`config.mk`:
```
export PLATFORM = asap7
export DESIGN_NAME = hazard_unit_flat
export DESIGN_NICKNAME = d
export VERILOG_FILES = /design/src/rtl/hazard_if.sv /design/src/rtl/hazard_unit.sv /design/src/flat_wrapper.sv
export SDC_FILE = /design/constraint.sdc
export NUM_CORES = 1
export LEC_CHECK = 0
export BUFFER_PORTS_ARGS = -buffer_cell BUFx4_ASAP7_75t_R
export CAP_MARGIN = 20
export CORE_MARGIN = 1.5
export CORE_UTILIZATION = 47
export CORNER = TC
export CTS_BUF_LIST = BUFx4_ASAP7_75t_R
export CTS_CLUSTER_DIAMETER = 40
export CTS_CLUSTER_SIZE = 40
export DETAILED_ROUTE_END_ITERATION = 16
export PLACE_DENSITY = 0.83
export REMOVE_ABC_BUFFERS = 1
export SLEW_MARGIN = 20
export SYNTH_ARGS = -nofsm -noshare
export SYNTH_HDL_FRONTEND = slang
export SYNTH_SLANG_ARGS = --single-unit
```
`constraint.sdc`:
```
# times in ps, capacitances in fF
create_clock -name clk -period 325 [get_ports clk]
set_input_delay 65 -clock clk [delete_from_list [all_inputs] [get_ports clk]]
set_output_delay 65 -clock clk [all_outputs]
set_load 2 [all_outputs]
```
`src/rtl/hazard_if.sv`:
```
// Hazard-unit bus: every pipeline-register field the hazard unit observes and
// every control it returns to the pipeline. Signal prefixes are written from
// the hazard unit's point of view: i_ signals flow into it and o_ signals flow out.
interface hazard_if #(
  parameter int CNT_W = 16
);
  // IF/ID source registers
  logic [4:0]       i_id_rs1;
  logic [4:0]       i_id_rs2;
  // ID/EX fields
  logic             i_idex_memread;
  logic             i_idex_halt;
  logic [4:0]       i_idex_rd;
  logic [4:0]       i_idex_rs1;
  logic [4:0]       i_idex_rs2;
  // EX/MEM and MEM/WB write-back fields
  logic             i_exmem_regwrite;
  logic [4:0]       i_exmem_rd;
  logic             i_memwb_regwrite;
  logic [4:0]       i_memwb_rd;
  // Branch resolution from EX
  logic             i_ex_branch_taken;
  // Pipeline control returned by the hazard unit
  logic             o_pc_write;
  logic             o_ifid_write;
  logic             o_ifid_flush;
  logic             o_idex_bubble;
  logic [1:0]       o_fwd_a;
  logic [1:0]       o_fwd_b;
  logic             o_halted;
  logic [CNT_W-1:0] o_event_cnt;

  // Pipeline side: drives the register fields and consumes the controls
  modport master (
    output i_id_rs1, i_id_rs2,
    output i_idex_memread, i_idex_halt, i_idex_rd, i_idex_rs1, i_idex_rs2,
    output i_exmem_regwrite, i_exmem_rd, i_memwb_regwrite, i_memwb_rd,
    output i_ex_branch_taken,
    input  o_pc_write, o_ifid_write, o_ifid_flush, o_idex_bubble,
    input  o_fwd_a, o_fwd_b, o_halted, o_event_cnt
  );

  // Hazard-unit side
  modport slave (
    input  i_id_rs1, i_id_rs2,
    input  i_idex_memread, i_idex_halt, i_idex_rd, i_idex_rs1, i_idex_rs2,
    input  i_exmem_regwrite, i_exmem_rd, i_memwb_regwrite, i_memwb_rd,
    input  i_ex_branch_taken,
    output o_pc_write, o_ifid_write, o_ifid_flush, o_idex_bubble,
    output o_fwd_a, o_fwd_b, o_halted, o_event_cnt
  );
endinterface

```
`src/rtl/hazard_unit.sv`:
```
// Hazard unit for a classic 5-stage pipeline: load-use stalls, taken-branch
// flushes, EX-stage operand forwarding, and a halt sequence that drains
// EX/MEM/WB before reporting the pipeline as halted.
// All pipeline controls are combinational from the current state and the
// pipeline-register fields, so a stall or flush acts in the same cycle as
// the hazard is seen. The only sequential state is the FSM state, the drain
// counter and the saturating stall/flush event counter.
module hazard_unit #(
  parameter int DRAIN_CYCLES = 3,
  parameter int CNT_W        = 16
) (
  input  logic     clk,
  input  logic     reset,
  hazard_if.slave  bus
);

  // Drain counter width; at least one bit even for a single drain cycle
  localparam int DW = (DRAIN_CYCLES > 2) ? $clog2(DRAIN_CYCLES) : 1;
  localparam logic [DW-1:0]    DRAIN_LOAD = DW'(DRAIN_CYCLES - 1);
  localparam logic [CNT_W-1:0] CNT_MAX    = {CNT_W{1'b1}};

  typedef enum logic [1:0] {
    ST_RUN    = 2'd0,
    ST_DRAIN  = 2'd1,
    ST_HALTED = 2'd2
  } state_t;

  // Forwarding source select for one ALU operand. EX/MEM has the newer
  // value, so it is checked first; x0 is hard-wired zero and never forwarded.
  function automatic logic [1:0] f_fwd_sel(
    input logic       exm_rw,
    input logic [4:0] exm_rd,
    input logic       wb_rw,
    input logic [4:0] wb_rd,
    input logic [4:0] rs
  );
    logic [1:0] sel;
    if (exm_rw && (exm_rd != 5'd0) && (exm_rd == rs)) begin
      sel = 2'b10;
    end else if (wb_rw && (wb_rd != 5'd0) && (wb_rd == rs)) begin
      sel = 2'b01;
    end else begin
      sel = 2'b00;
    end
    return sel;
  endfunction

  // A load in EX whose destination is read by the instruction in ID cannot
  // be forwarded in time; the consumer has to wait one cycle.
  function automatic logic f_load_use(
    input logic       memread,
    input logic [4:0] ld_rd,
    input logic [4:0] rs1,
    input logic [4:0] rs2
  );
    logic hit;
    if (memread && (ld_rd != 5'd0)) begin
      hit = (ld_rd == rs1) || (ld_rd == rs2);
    end else begin
      hit = 1'b0;
    end
    return hit;
  endfunction

  state_t           r_state;
  state_t           w_next_state;
  logic [DW-1:0]    r_drain_cnt;
  logic [DW-1:0]    w_next_drain_cnt;
  logic [CNT_W-1:0] r_event_cnt;

  logic             w_load_use;
  logic             w_count_evt;
  logic             w_pc_write;
  logic             w_ifid_write;
  logic             w_ifid_flush;
  logic             w_idex_bubble;
  logic             w_halted;
  logic [1:0]       w_fwd_a;
  logic [1:0]       w_fwd_b;

  assign w_load_use = f_load_use(bus.i_idex_memread, bus.i_idex_rd,
                                 bus.i_id_rs1, bus.i_id_rs2);

  // Operand forwarding is independent of the FSM state
  always_comb begin
    w_fwd_a = f_fwd_sel(bus.i_exmem_regwrite, bus.i_exmem_rd,
                        bus.i_memwb_regwrite, bus.i_memwb_rd, bus.i_idex_rs1);
    w_fwd_b = f_fwd_sel(bus.i_exmem_regwrite, bus.i_exmem_rd,
                        bus.i_memwb_regwrite, bus.i_memwb_rd, bus.i_idex_rs2);
  end

  // FSM state and drain counter register
  always_ff @(posedge clk or posedge reset) begin
    if (reset) begin
      r_state     <= ST_RUN;
      r_drain_cnt <= {DW{1'b0}};
    end else begin
      r_state     <= w_next_state;
      r_drain_cnt <= w_next_drain_cnt;
    end
  end

  // Next-state logic and pipeline controls; priority in RUN is halt, then
  // taken branch, then load-use stall
  always_comb begin
    w_next_state     = r_state;
    w_next_drain_cnt = r_drain_cnt;
    w_pc_write       = 1'b1;
    w_ifid_write     = 1'b1;
    w_ifid_flush     = 1'b0;
    w_idex_bubble    = 1'b0;
    w_halted         = 1'b0;
    w_count_evt      = 1'b0;

    case (r_state)
      ST_RUN: begin
        if (bus.i_idex_halt) begin
          // Freeze fetch and squash everything younger than the halt
          w_pc_write       = 1'b0;
          w_ifid_write     = 1'b0;
          w_ifid_flush     = 1'b1;
          w_idex_bubble    = 1'b1;
          w_next_state     = ST_DRAIN;
          w_next_drain_cnt = DRAIN_LOAD;
        end else if (bus.i_ex_branch_taken) begin
          // Wrong-path instructions in IF/ID and ID/EX are discarded while
          // the PC moves to the branch target; any load-use stall is moot
          w_ifid_flush  = 1'b1;
          w_idex_bubble = 1'b1;
          w_count_evt   = 1'b1;
        end else if (w_load_use) begin
          w_pc_write    = 1'b0;
          w_ifid_write  = 1'b0;
          w_idex_bubble = 1'b1;
          w_count_evt   = 1'b1;
        end else begin
          w_count_evt   = 1'b0;
        end
      end

      ST_DRAIN: begin
        w_pc_write    = 1'b0;
        w_ifid_write  = 1'b0;
        w_ifid_flush  = 1'b1;
        w_idex_bubble = 1'b1;
        if (r_drain_cnt == {DW{1'b0}}) begin
          w_next_state = ST_HALTED;
        end else begin
          w_next_drain_cnt = r_drain_cnt - DW'(1);
        end
      end

      ST_HALTED: begin
        // Terminal until reset; pipeline inputs are deliberately ignored
        w_pc_write    = 1'b0;
        w_ifid_write  = 1'b0;
        w_ifid_flush  = 1'b1;
        w_idex_bubble = 1'b1;
        w_halted      = 1'b1;
      end

      default: begin
        // Unreachable encoding: hold the pipeline and recover to RUN
        w_pc_write       = 1'b0;
        w_ifid_write     = 1'b0;
        w_ifid_flush     = 1'b1;
        w_idex_bubble    = 1'b1;
        w_next_state     = ST_RUN;
        w_next_drain_cnt = {DW{1'b0}};
      end
    endcase
  end

  // Saturating count of RUN-state stall and flush cycles
  always_ff @(posedge clk or posedge reset) begin
    if (reset) begin
      r_event_cnt <= {CNT_W{1'b0}};
    end else if (w_count_evt && (r_event_cnt != CNT_MAX)) begin
      r_event_cnt <= r_event_cnt + CNT_W'(1);
    end else begin
      r_event_cnt <= r_event_cnt;
    end
  end

  assign bus.o_pc_write    = w_pc_write;
  assign bus.o_ifid_write  = w_ifid_write;
  assign bus.o_ifid_flush  = w_ifid_flush;
  assign bus.o_idex_bubble = w_idex_bubble;
  assign bus.o_fwd_a       = w_fwd_a;
  assign bus.o_fwd_b       = w_fwd_b;
  assign bus.o_halted      = w_halted;
  assign bus.o_event_cnt   = r_event_cnt;

endmodule
```
`src/flat_wrapper.sv`:
```
// flat-port wrapper written by rule: the top's interface ports become plain ports
module hazard_unit_flat 
#(
  parameter int DRAIN_CYCLES = 3,
  parameter int CNT_W        = 16
)
  (clk, reset, bus_i_id_rs1, bus_i_id_rs2, bus_i_idex_memread, bus_i_idex_halt, bus_i_idex_rd, bus_i_idex_rs1, bus_i_idex_rs2, bus_i_exmem_regwrite, bus_i_exmem_rd, bus_i_memwb_regwrite, bus_i_memwb_rd, bus_i_ex_branch_taken, bus_o_pc_write, bus_o_ifid_write, bus_o_ifid_flush, bus_o_idex_bubble, bus_o_fwd_a, bus_o_fwd_b, bus_o_halted, bus_o_event_cnt);
  hazard_if #(.CNT_W(CNT_W)) bus_i ();
  input  logic clk;
  input  logic reset;
  input wire logic [$bits(bus_i.i_id_rs1)-1:0] bus_i_id_rs1;
  input wire logic [$bits(bus_i.i_id_rs2)-1:0] bus_i_id_rs2;
  input wire logic [$bits(bus_i.i_idex_memread)-1:0] bus_i_idex_memread;
  input wire logic [$bits(bus_i.i_idex_halt)-1:0] bus_i_idex_halt;
  input wire logic [$bits(bus_i.i_idex_rd)-1:0] bus_i_idex_rd;
  input wire logic [$bits(bus_i.i_idex_rs1)-1:0] bus_i_idex_rs1;
  input wire logic [$bits(bus_i.i_idex_rs2)-1:0] bus_i_idex_rs2;
  input wire logic [$bits(bus_i.i_exmem_regwrite)-1:0] bus_i_exmem_regwrite;
  input wire logic [$bits(bus_i.i_exmem_rd)-1:0] bus_i_exmem_rd;
  input wire logic [$bits(bus_i.i_memwb_regwrite)-1:0] bus_i_memwb_regwrite;
  input wire logic [$bits(bus_i.i_memwb_rd)-1:0] bus_i_memwb_rd;
  input wire logic [$bits(bus_i.i_ex_branch_taken)-1:0] bus_i_ex_branch_taken;
  output wire logic [$bits(bus_i.o_pc_write)-1:0] bus_o_pc_write;
  output wire logic [$bits(bus_i.o_ifid_write)-1:0] bus_o_ifid_write;
  output wire logic [$bits(bus_i.o_ifid_flush)-1:0] bus_o_ifid_flush;
  output wire logic [$bits(bus_i.o_idex_bubble)-1:0] bus_o_idex_bubble;
  output wire logic [$bits(bus_i.o_fwd_a)-1:0] bus_o_fwd_a;
  output wire logic [$bits(bus_i.o_fwd_b)-1:0] bus_o_fwd_b;
  output wire logic [$bits(bus_i.o_halted)-1:0] bus_o_halted;
  output wire logic [$bits(bus_i.o_event_cnt)-1:0] bus_o_event_cnt;
  assign bus_i.i_id_rs1 = bus_i_id_rs1;
  assign bus_i.i_id_rs2 = bus_i_id_rs2;
  assign bus_i.i_idex_memread = bus_i_idex_memread;
  assign bus_i.i_idex_halt = bus_i_idex_halt;
  assign bus_i.i_idex_rd = bus_i_idex_rd;
  assign bus_i.i_idex_rs1 = bus_i_idex_rs1;
  assign bus_i.i_idex_rs2 = bus_i_idex_rs2;
  assign bus_i.i_exmem_regwrite = bus_i_exmem_regwrite;
  assign bus_i.i_exmem_rd = bus_i_exmem_rd;
  assign bus_i.i_memwb_regwrite = bus_i_memwb_regwrite;
  assign bus_i.i_memwb_rd = bus_i_memwb_rd;
  assign bus_i.i_ex_branch_taken = bus_i_ex_branch_taken;
  assign bus_o_pc_write = bus_i.o_pc_write;
  assign bus_o_ifid_write = bus_i.o_ifid_write;
  assign bus_o_ifid_flush = bus_i.o_ifid_flush;
  assign bus_o_idex_bubble = bus_i.o_idex_bubble;
  assign bus_o_fwd_a = bus_i.o_fwd_a;
  assign bus_o_fwd_b = bus_i.o_fwd_b;
  assign bus_o_halted = bus_i.o_halted;
  assign bus_o_event_cnt = bus_i.o_event_cnt;
  hazard_unit #(.DRAIN_CYCLES(DRAIN_CYCLES), .CNT_W(CNT_W)) u_core (.clk(clk), .reset(reset), .bus(bus_i));
endmodule
```
# == After elaboration in Yosys (flattened, before gate mapping) ==
# Cells that the tools add are included.
# word_totals
register_bits,20
in_bits,42
output_inout_bits,25
wordCells,59
# op_classes
addsub,2
eq_ne,12
mux,25
n_bitwise,1
n_reduce_logical,16
# ops
operator,n
== test 5 bit,6
two-way mux 1 bit,17
"adder 16 x 1 -> 16 bit, second input constant",1
"inequality test 16 bit, second input constant",1
nonzero test 5 bit,3
two-way mux 2 bit,6
one-hot mux 2 bit (3 select lines),2
logical AND 1 bit,8
AND reduction 3 bit,2
zero test 2 bit,2
"inequality test 2 bit, second input constant",2
"== test 2 x 1 -> 1 bit, second input constant",1
"== test 2 bit, second input constant",1
"inequality test 2 x 1 -> 1 bit, second input constant",1
"subtractor 2 x 1 -> 2 bit, second input constant",1
logical OR 1 bit,1
inverter 1 bit,1

# == Longest topological paths before layout ==
# Gate-level depths: netlist of the first run.
# depth
ltp_word,8
depth_mapped,7
depth_no_buf,6

# == Worst setup path before layout of the first run ==
# No wires, ideal clock.
# synth_timing
path_kind,register -> register
from,reg u_core.r_event_cnt[3] (netlist: u_core.bus.o_event_cnt[3])
to,reg u_core.r_event_cnt[12] (netlist: u_core.bus.o_event_cnt[12])
setup_ps,27.1
arrival_time_ps,302.5
t_required_ps,297.9
slack_ps,-4.6
stages_incl_launch_ff,8
n_path_buf,1
period_less_slack_ps,329.6
path_cell_list,DFFASRHQNx1 -> OR5x2 -> OR4x1 -> OA211x2 -> OAI21x1 -> BUFx6f -> OR3x1 -> XNOR2x1
# synth_between
elab_chain_len,2
# synth_rtl
element,line_no,rtl
from (decl),hazard_unit.sv:69,logic [CNT_W-1:0] r_event_cnt;
from (signal assigned),hazard_unit.sv:177,r_event_cnt <= {CNT_W{1'b0}};
from (signal assigned),hazard_unit.sv:179,r_event_cnt <= r_event_cnt + CNT_W'(1);
from (signal assigned),hazard_unit.sv:181,r_event_cnt <= r_event_cnt;
branches (longest 2 deep; another with adder 16 x 1 -> 16 bit),n/a,
# Several ways; the timed one is not identified.
# A chain may end at the register's enable or synchronous reset.

# == Worst setup path in the final report of the first run ==
# layout_timing
from,in bus_i_idex_rd[2]
to,out bus_o_pc_write
# layout_between
elab_chain_len,7
# layout_rtl
element,line_no,rtl
from (decl),flat_wrapper.sv:15,input wire logic [$bits(bus_i.i_idex_rd)-1:0] bus_i_idex_rd;
== test 5 bit or nonzero test 5 bit (tied branches),"hazard_unit.sv:58, hazard_unit.sv:57",
logical OR 1 bit or logical AND 1 bit (tied branches),"hazard_unit.sv:58, hazard_unit.sv:57",
two-way mux 1 bit *,hazard_unit.sv:57,if (memread && (ld_rd != 5'd0)) begin
two-way mux 1 bit *,hazard_unit.sv:131,end else if (w_load_use) begin
two-way mux 1 bit *,hazard_unit.sv:125,end else if (bus.i_ex_branch_taken) begin
two-way mux 1 bit *,hazard_unit.sv:117,if (bus.i_idex_halt) begin
two-way mux 1 bit *,hazard_unit.sv:115,case (r_state)
to (decl),flat_wrapper.sv:23,output wire logic [$bits(bus_i.o_pc_write)-1:0] bus_o_pc_write;
# Mark *: on every way between the ends. The rest lies on a longest branch, timed or not.

==> results of run 1 <==
-- path summary, 6_finish.rpt --
path                                                   startpoint                                     end  slack [ps]  cells after the start
setup / recovery                                 bus_i_idex_rd[2]                          bus_o_pc_write          -6                      8
hold / removal                              bus_i_ex_branch_taken  u_core.bus.o_event_cnt[15]$_DFFE_PP0P_          46                      3
setup reg to reg            u_core.bus.o_event_cnt[4]$_DFFE_PP0P_  u_core.bus.o_event_cnt[10]$_DFFE_PP0P_          14                      7
hold reg to reg            u_core.bus.o_event_cnt[15]$_DFFE_PP0P_  u_core.bus.o_event_cnt[15]$_DFFE_PP0P_          60                      1
max in group asynchronous                                   reset   u_core.bus.o_event_cnt[2]$_DFFE_PP0P_         236                      2
min in group asynchronous                                   reset       u_core.r_drain_cnt[1]$_DFFE_PP0P_          56                      2
-- repair_timing --
item | CTS | global route
pin swaps | 13 | 2
setup buffers | 4 | 3
hold buffers | 0 | 0
setup endpoints to repair | 4 | 3
gates resized for setup | 20 | 0
-- power groups by stage --
| stage | combinational, W | clock [W] | sequential [W] |
|---|---|---|---|
| final | 0.000186 | 0.0000377 | 0.0000951 |
| after CTS | 0.000182 | 0.0000378 | 0.0000952 |
| after detailed placement | 0.000174 | 0 | 0.0000969 |
| after floorplan | 0.0000895 | 0 | 0.000105 |
| after global routing | 0.000195 | 0.0000403 | 0.0000965 |
| after global placement | 0.000172 | 0 | 0.0000970 |
-- stage by stage --
stage / hold slack (ps) / setup WS, ps
after global routing: 47.46 / -10.97
after detailed placement: 60.04 / -26.35
after floorplan: 56.32 / -6.510
after CTS: 46.56 / -6.627
after global placement: 58.22 / -25.15
final: 46.19 / -5.995
-- cells by family after synthesis --
kind of cell,count (synthesis)
other,1
XOR/XNOR,42
AND/OR/NAND/NOR,46
flip-flops,20
buffers and inverters,25
AO/OA/AOI/OAI,16
-- flip-flops by register name (all words and copies together), names as in the netlist --
| name | flops |
|---|---|
| u_core.r_drain_cnt | 2 |
| u_core.r_state | 2 |
| u_core.bus.o_event_cnt | 16 |
-- cell usage in the layout (no fill, tap or decap), types with 4 or more instances in the layout --
cell type / n
TIEHIx1: 20
INVx1: 23
BUFx6f: 5
AND2x2: 4
BUFx4f: 9
DFFASRHQNx1: 20
XOR2x2: 10
OR4x2: 4
BUFx4: 55
NAND2x1: 4
BUFx3: 24
OAI21x1: 6
OR3x1: 10
XNOR2x2: 26
OR5x2: 4
XNOR2x1: 6
AND3x1: 5
-- worst reg2reg max path, stage by stage (launching register included) --
cell,delay [ps]
DFFASRHQNx1,64
OR5x2,61
OR4x1,39
OA211x2,36
OAI21x1,20
BUFx3,31
OR3x1,20
XNOR2x2,24
-- area by class of cell --
type                    count  area share
multi-input cells         104      0.3879
flip-flops and latches     20      0.2251
clock buffers               3    0.009091
repair buffers             91      0.2805
tie cells                  20     0.02597
well taps                  48     0.04156
inverters                  23     0.02987
-- metal layers --
layer	vias to the layer above	GRT usage
M3	134	0.1345
M4	28	0.03722
M1	694	-
M6	0	0
M7	-	0
M2	956	0.1285
M5	2	0.02653
==> flow_metrics.env, run 1 <==
export IMPL_status="complete, but fails checks"
export IMPL_drcViolationCount=0
export IMPL_wl_per_cell_um=1.676
export IMPL_skew_ps=2.405
export IMPL_ys_seq_elements=20
export IMPL_via_per_inst=5.871
export IMPL_dpl_instance_area_sq_um=32.24
export IMPL_m2_length_um=170
export IMPL_fp_row_count=24
export IMPL_initial_core_util=0.4970
export IMPL_core_area_sq_um=44.09
export IMPL_combPwrFrac=0.584
export IMPL_synth_seq_area_share=0.3460
export IMPL_grt_usage=0.06685
export IMPL_m3_length_um=246
export IMPL_end_kind="output pin"
export IMPL_fp_dieW_um=9.828
export IMPL_syn_to_final_growth_pct=53.69
export IMPL_dp_hpwl_um=443.1
export IMPL_grt_pass1_vias=1796
export IMPL_slowest_stage="OR5x2"
export IMPL_hold_path_class="input pin to flip-flop"
export IMPL_synth_xor_area_frac=0.3114
export IMPL_final_area_sq_um=33.68
export IMPL_peakVddDrop_mv=2.442
export IMPL_yosysWarnings=1
export IMPL_synth_top_area_frac=0.3460
export IMPL_synth_cell_types=26
export IMPL_seqPwrFrac=0.298
export IMPL_portBuffers=66
export IMPL_critPathTopFamily="simple AND/OR/NAND/NOR gates"
export IMPL_cts_buffers_inserted=3
export IMPL_critPathMaxFanout=3
export IMPL_setup_worst_path_start_class="input pin"
export IMPL_avgSynthCellArea_sq_um=0.1461
export IMPL_nFillCells=229
export IMPL_die_area_sq_um=96.59
export IMPL_grt_max_degree=21
export IMPL_synth_comb_area_leader="XOR/XNOR gates"
export IMPL_p_sw_w=0.0001075
export IMPL_timing_hold_violations_final=0
export IMPL_finalSetupTns_ps=-11.88
export IMPL_violations="setup timing"
export IMPL_crit_chain="BUFx12f, XOR2x2, OR5x2, NAND2x1, AND3x1, INVx1, OA21x2, BUFx6f"
export IMPL_power_density_nw_per_um2=9474
export IMPL_relSlewSlack=0.4770
export IMPL_utilization=0.7639
export IMPL_max_stage_delay_ps=55
export IMPL_tritoncts="done"
export IMPL_switching_share=0.3370
export IMPL_drive_gt1_frac=0.5785
export IMPL_path_buf_inv=3
export IMPL_grt_pass1_wl_um=853
export IMPL_crit_type="input pin to output pin"
export IMPL_setup_violations=2
export IMPL_rsz0062_at_grt="yes"
export IMPL_yosys_area_share_adder=0
export IMPL_period_share=1.018
export IMPL_finalCriticalPeriod_ps=331.0
export IMPL_drtPass1Iterations=4
export IMPL_gr_total_overflow=0
export IMPL_multi_input_area_sq_um=13.06
export IMPL_yosys_top_cells_area="DFFASRHQNx1 (35%), XNOR2x2 (19%), XOR2x2 (7.3%)"
export IMPL_drv_cap=0
export IMPL_routed_wl_m4_um=73
export IMPL_synthSimpleGateAreaFrac=0.2056
export IMPL_vias=1814
export IMPL_yosys_cell_count_top_type="XNOR2x2"
export IMPL_async_flop_share=1.000
export IMPL_arrival_ps=266
export IMPL_layout_setup_ws_ps=-5.995
export IMPL_regArea_sq_um=7.582
export IMPL_fmax_mhz=3021
export IMPL_power_w=0.0003191
export IMPL_cts_root_buf="BUFx4"
export IMPL_synthFlopType="DFFASRHQNx1"
export IMPL_leakage_nw=31.12
export IMPL_antenna_cells=0
export IMPL_drv_slew=0
export IMPL_clk_pin_slew_ps=21
export IMPL_syn_area_sq_um=21.91
export IMPL_gp_congestion=0.5223
export IMPL_synth_compound_area_frac=0.07917
export IMPL_h_tree_depth=1
export IMPL_clock_latency_ps=51
export IMPL_cts_buffer_depth=2
export IMPL_yosysTopAreaCell="DFFASRHQNx1"
export IMPL_num_io_pins=67
export IMPL_ant_nets=0
export IMPL_intPower_w=0.0002115
export IMPL_synth_cells=150
export IMPL_clockPowerShare=0.118
export IMPL_placed_cells=299
export IMPL_die_y_um=9.828
export IMPL_initialDrtViolationCount=9
export IMPL_netlist_top_cells_count="XNOR2x2 (26), INVx1 (23), DFFASRHQNx1 (20), OR3x1 (10), XOR2x2 (10)"
export IMPL_routed_wl_um=518
export IMPL_crit_required_ps=260
export IMPL_finalNetCount=305
export IMPL_fin_cells=309
export IMPL_worstMarginPinSlew_ps=167.4
export IMPL_clock_sinks=20
(Power assumes the default switching activity.)
==> run 2: changes to the inputs <==
--- a/config.mk
+++ b/config.mk
@@ -8,13 +8,13 @@
 export BUFFER_PORTS_ARGS = -buffer_cell BUFx4_ASAP7_75t_R
 export CAP_MARGIN = 20
 export CORE_MARGIN = 1.5
-export CORE_UTILIZATION = 47
+export CORE_UTILIZATION = 55
 export CORNER = TC
 export CTS_BUF_LIST = BUFx4_ASAP7_75t_R
 export CTS_CLUSTER_DIAMETER = 40
 export CTS_CLUSTER_SIZE = 40
 export DETAILED_ROUTE_END_ITERATION = 16
-export PLACE_DENSITY = 0.83
+export PLACE_DENSITY = 0.91
 export REMOVE_ABC_BUFFERS = 1
 export SLEW_MARGIN = 20
 export SYNTH_ARGS = -nofsm -noshare
==> constraint.sdc (replaced) <==
# times in ps, capacitances in fF
create_clock -name clk -period 397 [get_ports clk]
set_input_delay 79.4 -clock clk [delete_from_list [all_inputs] [get_ports clk]]
set_output_delay 79.4 -clock clk [all_outputs]
set_load 2 [all_outputs]
==> run 2 against run 1 <==
  * The run now ends clean
  * Non-clock buffer count fell by 24
  * Routed wire length fell by 7.9%
  * Sequential power fell by 9.7%
  * Global-route usage rose by 0.13 points
==> flow_metrics.env, run 2 (same netlist as run 1, synthesis figures left out) <==
export IMPL_peakVddDrop_mv=2.654
export IMPL_dp_hpwl_um=426.2
export IMPL_combPwrFrac=0.507
export IMPL_tritoncts="done"
export IMPL_drv_cap=0
export IMPL_portBuffers=66
export IMPL_clock_latency_ps=51
export IMPL_holdBufCountCts=0
export IMPL_period_share=0.9624
export IMPL_switching_share=0.3496
export IMPL_startpoint="bus_i_idex_rd[4]"
export IMPL_routed_wl_um=477
export IMPL_m2_length_um=149
export IMPL_h_tree_depth=1
export IMPL_critPathMaxFanout=3
export IMPL_gr_total_overflow=0
export IMPL_timing_hold_violations_final=0
export IMPL_final_common_cell="BUFx4"
export IMPL_cts_setup_buffers=0
export IMPL_grt_pass1_wl_um=761
export IMPL_placed_cells=278
export IMPL_via_per_inst=6.007
export IMPL_skew_ps=3.121
export IMPL_finalCriticalPeriod_ps=382.1
export IMPL_vias=1688
export IMPL_fp_row_count=22
export IMPL_intPower_w=0.0001532
export IMPL_leakage_nw=26.19
export IMPL_seqPwrFrac=0.365
export IMPL_cts_root_buf="BUFx4"
export IMPL_arrival_ps=303
export IMPL_rsz0062_at_grt="no"
export IMPL_fin_cells=281
export IMPL_status="completed"
export IMPL_p_sw_w=0.00008234
export IMPL_crit_type="input pin to output pin"
export IMPL_largest_register_ffs=16
export IMPL_drive_gt1_frac=0.5359
export IMPL_relSlewSlack=0.4775
export IMPL_grt_pass1_vias=1667
export IMPL_syn_to_final_growth_pct=41.18
export IMPL_cts_buffer_depth=2
export IMPL_cts_resized=0
export IMPL_die_area_sq_um=86.71
export IMPL_core_area_sq_um=37.21
export IMPL_initial_core_util=0.5890
export IMPL_clockPowerShare=0.128
export IMPL_fmax_mhz=2617
export IMPL_grt_max_degree=21
export IMPL_antenna_cells=0
export IMPL_finalSetupTns_ps=0
export IMPL_clk_pin_slew_ps=21
export IMPL_hold_path_class="flip-flop to flip-flop"
export IMPL_min_from="u_core.bus.o_event_cnt[15]$_DFFE_PP0P_"
export IMPL_die_y_um=9.312
export IMPL_finalNetCount=281
export IMPL_routed_wl_m4_um=64
export IMPL_worstReg2RegStart="u_core.bus.o_event_cnt[3]$_DFFE_PP0P_"
export IMPL_highest_layer="M5"
export IMPL_drtPass1Iterations=3
export IMPL_drv_slew=0
export IMPL_mostFrequentLayoutCells="BUFx4 (69), XNOR2x2 (26), INVx1 (23)"
export IMPL_m3_length_um=219
export IMPL_end_kind="output pin"
export IMPL_worstMarginPinSlew_ps=167.2
export IMPL_clock_sinks=20
export IMPL_fp_dieW_um=9.312
export IMPL_wl_per_cell_um=1.698
export IMPL_drcViolationCount=0
export IMPL_cts_buffers_inserted=3
export IMPL_initialDrtViolationCount=37
export IMPL_crit_required_ps=318
export IMPL_grt_usage=0.06817
export IMPL_setup_violations=0
export IMPL_num_io_pins=67
export IMPL_gp_congestion=0.4934
export IMPL_power_density_nw_per_um2=7613
export IMPL_setup_worst_path_start_class="input pin"
export IMPL_ant_nets=0
-- run 2: final timing paths --
path / end / slack [ps] / cells after the start
worst max register to register: u_core.bus.o_event_cnt[14]$_DFFE_PP0P_ / 40 / 6
min in group asynchronous: u_core.bus.o_event_cnt[9]$_DFFE_PP0P_ / 72 / 2
max in group asynchronous: u_core.r_drain_cnt[0]$_DFFE_PP0P_ / 294 / 2
worst min register to register: u_core.bus.o_event_cnt[15]$_DFFE_PP0P_ / 60 / 1
worst max-delay path: bus_o_pc_write / 15 / 8
worst min-delay path: u_core.bus.o_event_cnt[15]$_DFFE_PP0P_ / 60 / 1
-- run 2: per-layer routing --
metal  track usage  up-vias
M1               -      649
M2          0.1294      863
M3          0.1328      133
M4         0.03447       43
M5         0.03956        0
M6               0        0
M7               0        -
-- run 2: through the flow --
step	util	total power [W]	hold WS, ps	area (sq um)	setup WS, ps
2_1_floorplan	-	0.0001593	56.32	22.53	65.49
3_3_place_gp	0.8233	0.0002052	59.31	30.63	17.64
3_5_place_dp	0.8233	0.0002070	59.30	30.63	15.26
4_1_cts	0.8315	0.0002368	59.05	30.94	15.06
5_1_grt	0.8315	0.0002446	59.71	30.94	10.21
6_report	0.8315	0.0002355	59.56	30.94	14.93
-- run 2: power by group through the flow --
stage	registers, W	clock network [W]	logic [W]
after floorplan	0.0000860	0	0.0000733
after global placement	0.0000868	0	0.000118
after detailed placement	0.0000869	0	0.000120
after CTS	0.0000857	0.0000309	0.000120
after global routing	0.0000873	0.0000327	0.000125
final	0.0000859	0.0000302	0.000120
-- run 2: cell type report --
cell class | count | area, sq um
multi-input combinational | 104 | 13.06
sequential | 20 | 7.582
timing repair buffer | 67 | 6.823
fill | 184 | 6.269
tap | 44 | 1.283
inverter | 23 | 1.006
tie | 20 | 0.8748
clock buffer | 3 | 0.3062
-- run 2: critical path: stages --
cell and delay [ps]:
BUFx4 24, XOR2x2 26, OR5x2 55, NAND2x1 19, AND3x1 35, INVx1 11, OA21x2 25, BUFx4 28
==> run 3: changes to the inputs <==
==> constraint.sdc (replaced) <==
# times in ps, capacitances in fF
create_clock -name clk -period 397 [get_ports clk]
set_input_delay 19.85 -clock clk [delete_from_list [all_inputs] [get_ports clk]]
set_output_delay 19.85 -clock clk [all_outputs]
set_load 2 [all_outputs]
==> run 3 against run 2 <==
  * Power is 0.31% higher
  * Non-clock buffer count is 1 lower
  * Critical endpoint is now u_core.bus.o_event_cnt[14]$_DFFE_PP0P_
  * Critical path type is now flip-flop to flip-flop
  * Worst hold slack lost 58 ps
  * Largest power group unchanged
  * Register-to-register slack improved by 12 ps
  * First-iteration DRC count increased by 2.7%
  * Final cell count stayed put
  * Routed wire length shrank 2.1%
  * Highest routed layer unchanged
  * Via count decreased by 1.0%
  * Die area is the same
==> flow_metrics.env, run 3 (same netlist as run 1, synthesis figures left out) <==
export IMPL_cts_resized=0
export IMPL_vias=1671
export IMPL_regArea_sq_um=7.582
export IMPL_dpl_instance_area_sq_um=30.55
export IMPL_leakage_nw=26.16
export IMPL_combPwrFrac=0.491
export IMPL_min_to="u_core.bus.o_event_cnt[15]$_DFFE_PP0P_"
export IMPL_end_kind="flip-flop"
export IMPL_final_area_sq_um=30.92
export IMPL_p_sw_w=0.00008378
export IMPL_period_share=0.8669
export IMPL_routed_wl_um=467
export IMPL_r2r_end="u_core.bus.o_event_cnt[14]$_DFFE_PP0P_"
export IMPL_dp_hpwl_um=428.1
export IMPL_clockPowerShare=0.141
export IMPL_core_area_sq_um=37.21
export IMPL_syn_to_final_growth_pct=41.12
export IMPL_cts_buffer_depth=2
export IMPL_die_area_sq_um=86.71
export IMPL_fp_row_count=22
export IMPL_via_per_inst=5.947
export IMPL_finalCriticalPeriod_ps=344.2
export IMPL_clk_pin_slew_ps=23
export IMPL_drive_gt1_frac=0.5359
export IMPL_crit_chain="OR5x2, OR4x1, OA211x2, OAI21x1, OR5x2, XNOR2x2"
export IMPL_rrSetupSlack_ps=53
export IMPL_antenna_cells=0
export IMPL_setup_worst_path_start_class="flip-flop"
export IMPL_skew_ps=3.332
export IMPL_num_io_pins=67
export IMPL_holdPathStages=3
export IMPL_status="completed"
export IMPL_nFillCells=167
export IMPL_timing_hold_violations_final=0
export IMPL_seqPwrFrac=0.368
export IMPL_r2r_cells=6
export IMPL_placed_cells=277
export IMPL_setup_violations=0
export IMPL_grt_usage=0.06594
export IMPL_tritoncts="done"
export IMPL_fmax_mhz=2906
export IMPL_grt_pass1_vias=1614
export IMPL_grt_max_degree=21
export IMPL_h_tree_depth=1
export IMPL_fin_cells=281
export IMPL_worstReg2RegStart="u_core.bus.o_event_cnt[1]$_DFFE_PP0P_"
export IMPL_grt_pass1_wl_um=743
export IMPL_max_stage_delay_ps=79
export IMPL_min_from="bus_i_ex_branch_taken"
export IMPL_m2_length_um=158
export IMPL_cpMostUsedCell="OR5x2"
export IMPL_cts_setup_buffers=0
export IMPL_final_common_cell="BUFx4"
export IMPL_m3_length_um=202
export IMPL_routed_wl_m4_um=65
export IMPL_startpoint="u_core.bus.o_event_cnt[1]$_DFFE_PP0P_"
export IMPL_wl_per_cell_um=1.662
export IMPL_slowest_stage="DFFASRHQNx1"
export IMPL_drcViolationCount=0
export IMPL_path_buf_inv=0
export IMPL_critPathTopFamily="simple AND/OR/NAND/NOR gates"
export IMPL_gp_congestion=0.4940
export IMPL_fp_dieW_um=9.312
export IMPL_rsz0062_at_grt="no"
export IMPL_peakVddDrop_mv=2.784
export IMPL_holdBufCountCts=0
export IMPL_cts_root_buf="BUFx4"
export IMPL_intPower_w=0.0001525
export IMPL_cts_buffers_inserted=3
export IMPL_mostFrequentLayoutCells="BUFx4 (69), XNOR2x2 (26), INVx1 (23)"
export IMPL_arrival_ps=383
export IMPL_clock_latency_ps=53
export IMPL_relSlewSlack=0.4950
export IMPL_gr_total_overflow=0
export IMPL_initial_core_util=0.5890
export IMPL_finalSetupTns_ps=0
export IMPL_crit_type="flip-flop to flip-flop"
export IMPL_die_y_um=9.312
export IMPL_drv_slew=0
export IMPL_switching_share=0.3546
export IMPL_drtPass1Iterations=2
export IMPL_ant_nets=0
export IMPL_hold_path_class="input pin to flip-flop"
export IMPL_portBuffers=66
export IMPL_power_density_nw_per_um2=7640
export IMPL_initialDrtViolationCount=38
export IMPL_finalNetCount=280
export IMPL_largest_register_ffs=16
export IMPL_drv_cap=0
export IMPL_clock_sinks=20
export IMPL_worstMarginPinSlew_ps=161.6
export IMPL_crit_required_ps=436
export IMPL_multi_input_area_sq_um=13.06
export IMPL_critPathMaxFanout=15
[run 3: layer usage]
| metal | track usage | part of all wire | vias to the layer above |
|---|---|---|---|
| M1 | - | - | 647 |
| M2 | 0.1267 | 0.34 | 864 |
| M3 | 0.1214 | 0.43 | 124 |
| M4 | 0.04332 | 0.14 | 36 |
| M5 | 0.03570 | 0.086 | 0 |
| M6 | 0 | 0 | 0 |
| M7 | 0 | 0 | - |
[run 3: power by group through the flow]
stage           clock, W  sequential [W]  combinational [W]
2_1_floorplan          0       0.0000860          0.0000733
3_3_place_gp           0       0.0000877           0.000116
3_5_place_dp           0       0.0000884           0.000116
4_1_cts        0.0000340       0.0000868           0.000117
5_1_grt        0.0000359       0.0000882           0.000121
6_report       0.0000334       0.0000869           0.000116
[run 3: per-stage QoR]
step / total power [W] / hold slack [ps] / setup slack (ps) / util
floorplan: 0.0001593 / 28.08 / 65.49 / -
global placement: 0.0002033 / 58.64 / 57.25 / 0.8209
detailed placement: 0.0002048 / 59.40 / 53.62 / 0.8209
CTS: 0.0002375 / 0.5521 / 52.73 / 0.8311
global route: 0.0002453 / 0.3898 / 41.57 / 0.8311
finish: 0.0002363 / 1.785 / 52.84 / 0.8311
[run 3: layout make-up]
class                   count  share of cell area
multi-input cells         104              0.4224
flip-flops and latches     20              0.2452
repair buffers             66              0.2178
well taps                  44             0.04149
inverters                  23             0.03253
tie cells                  20             0.02829
clock buffers               3            0.009901
clock inverters             1            0.002357
[run 3: how the worst max path moves through the flow]
| stage | end | depth (start not counted) |
|---|---|---|
| global placement | u_core.bus.o_event_cnt[14]$_DFFE_PP0P_ | 6 |
| finish | u_core.bus.o_event_cnt[14]$_DFFE_PP0P_ | 6 |
| global route | u_core.bus.o_event_cnt[14]$_DFFE_PP0P_ | 6 |
| floorplan | u_core.bus.o_event_cnt[14]$_DFFE_PP0P_ | 6 |
| detailed placement | u_core.bus.o_event_cnt[14]$_DFFE_PP0P_ | 6 |
| CTS | u_core.bus.o_event_cnt[14]$_DFFE_PP0P_ | 6 |
[run 3: worst register-to-register path, stage delays in order, from the launching register on]
cell and delay, ps:
DFFASRHQNx1 79, OR5x2 70, OR4x1 45, OA211x2 37
OAI21x1 30, OR5x2 49, XNOR2x2 23
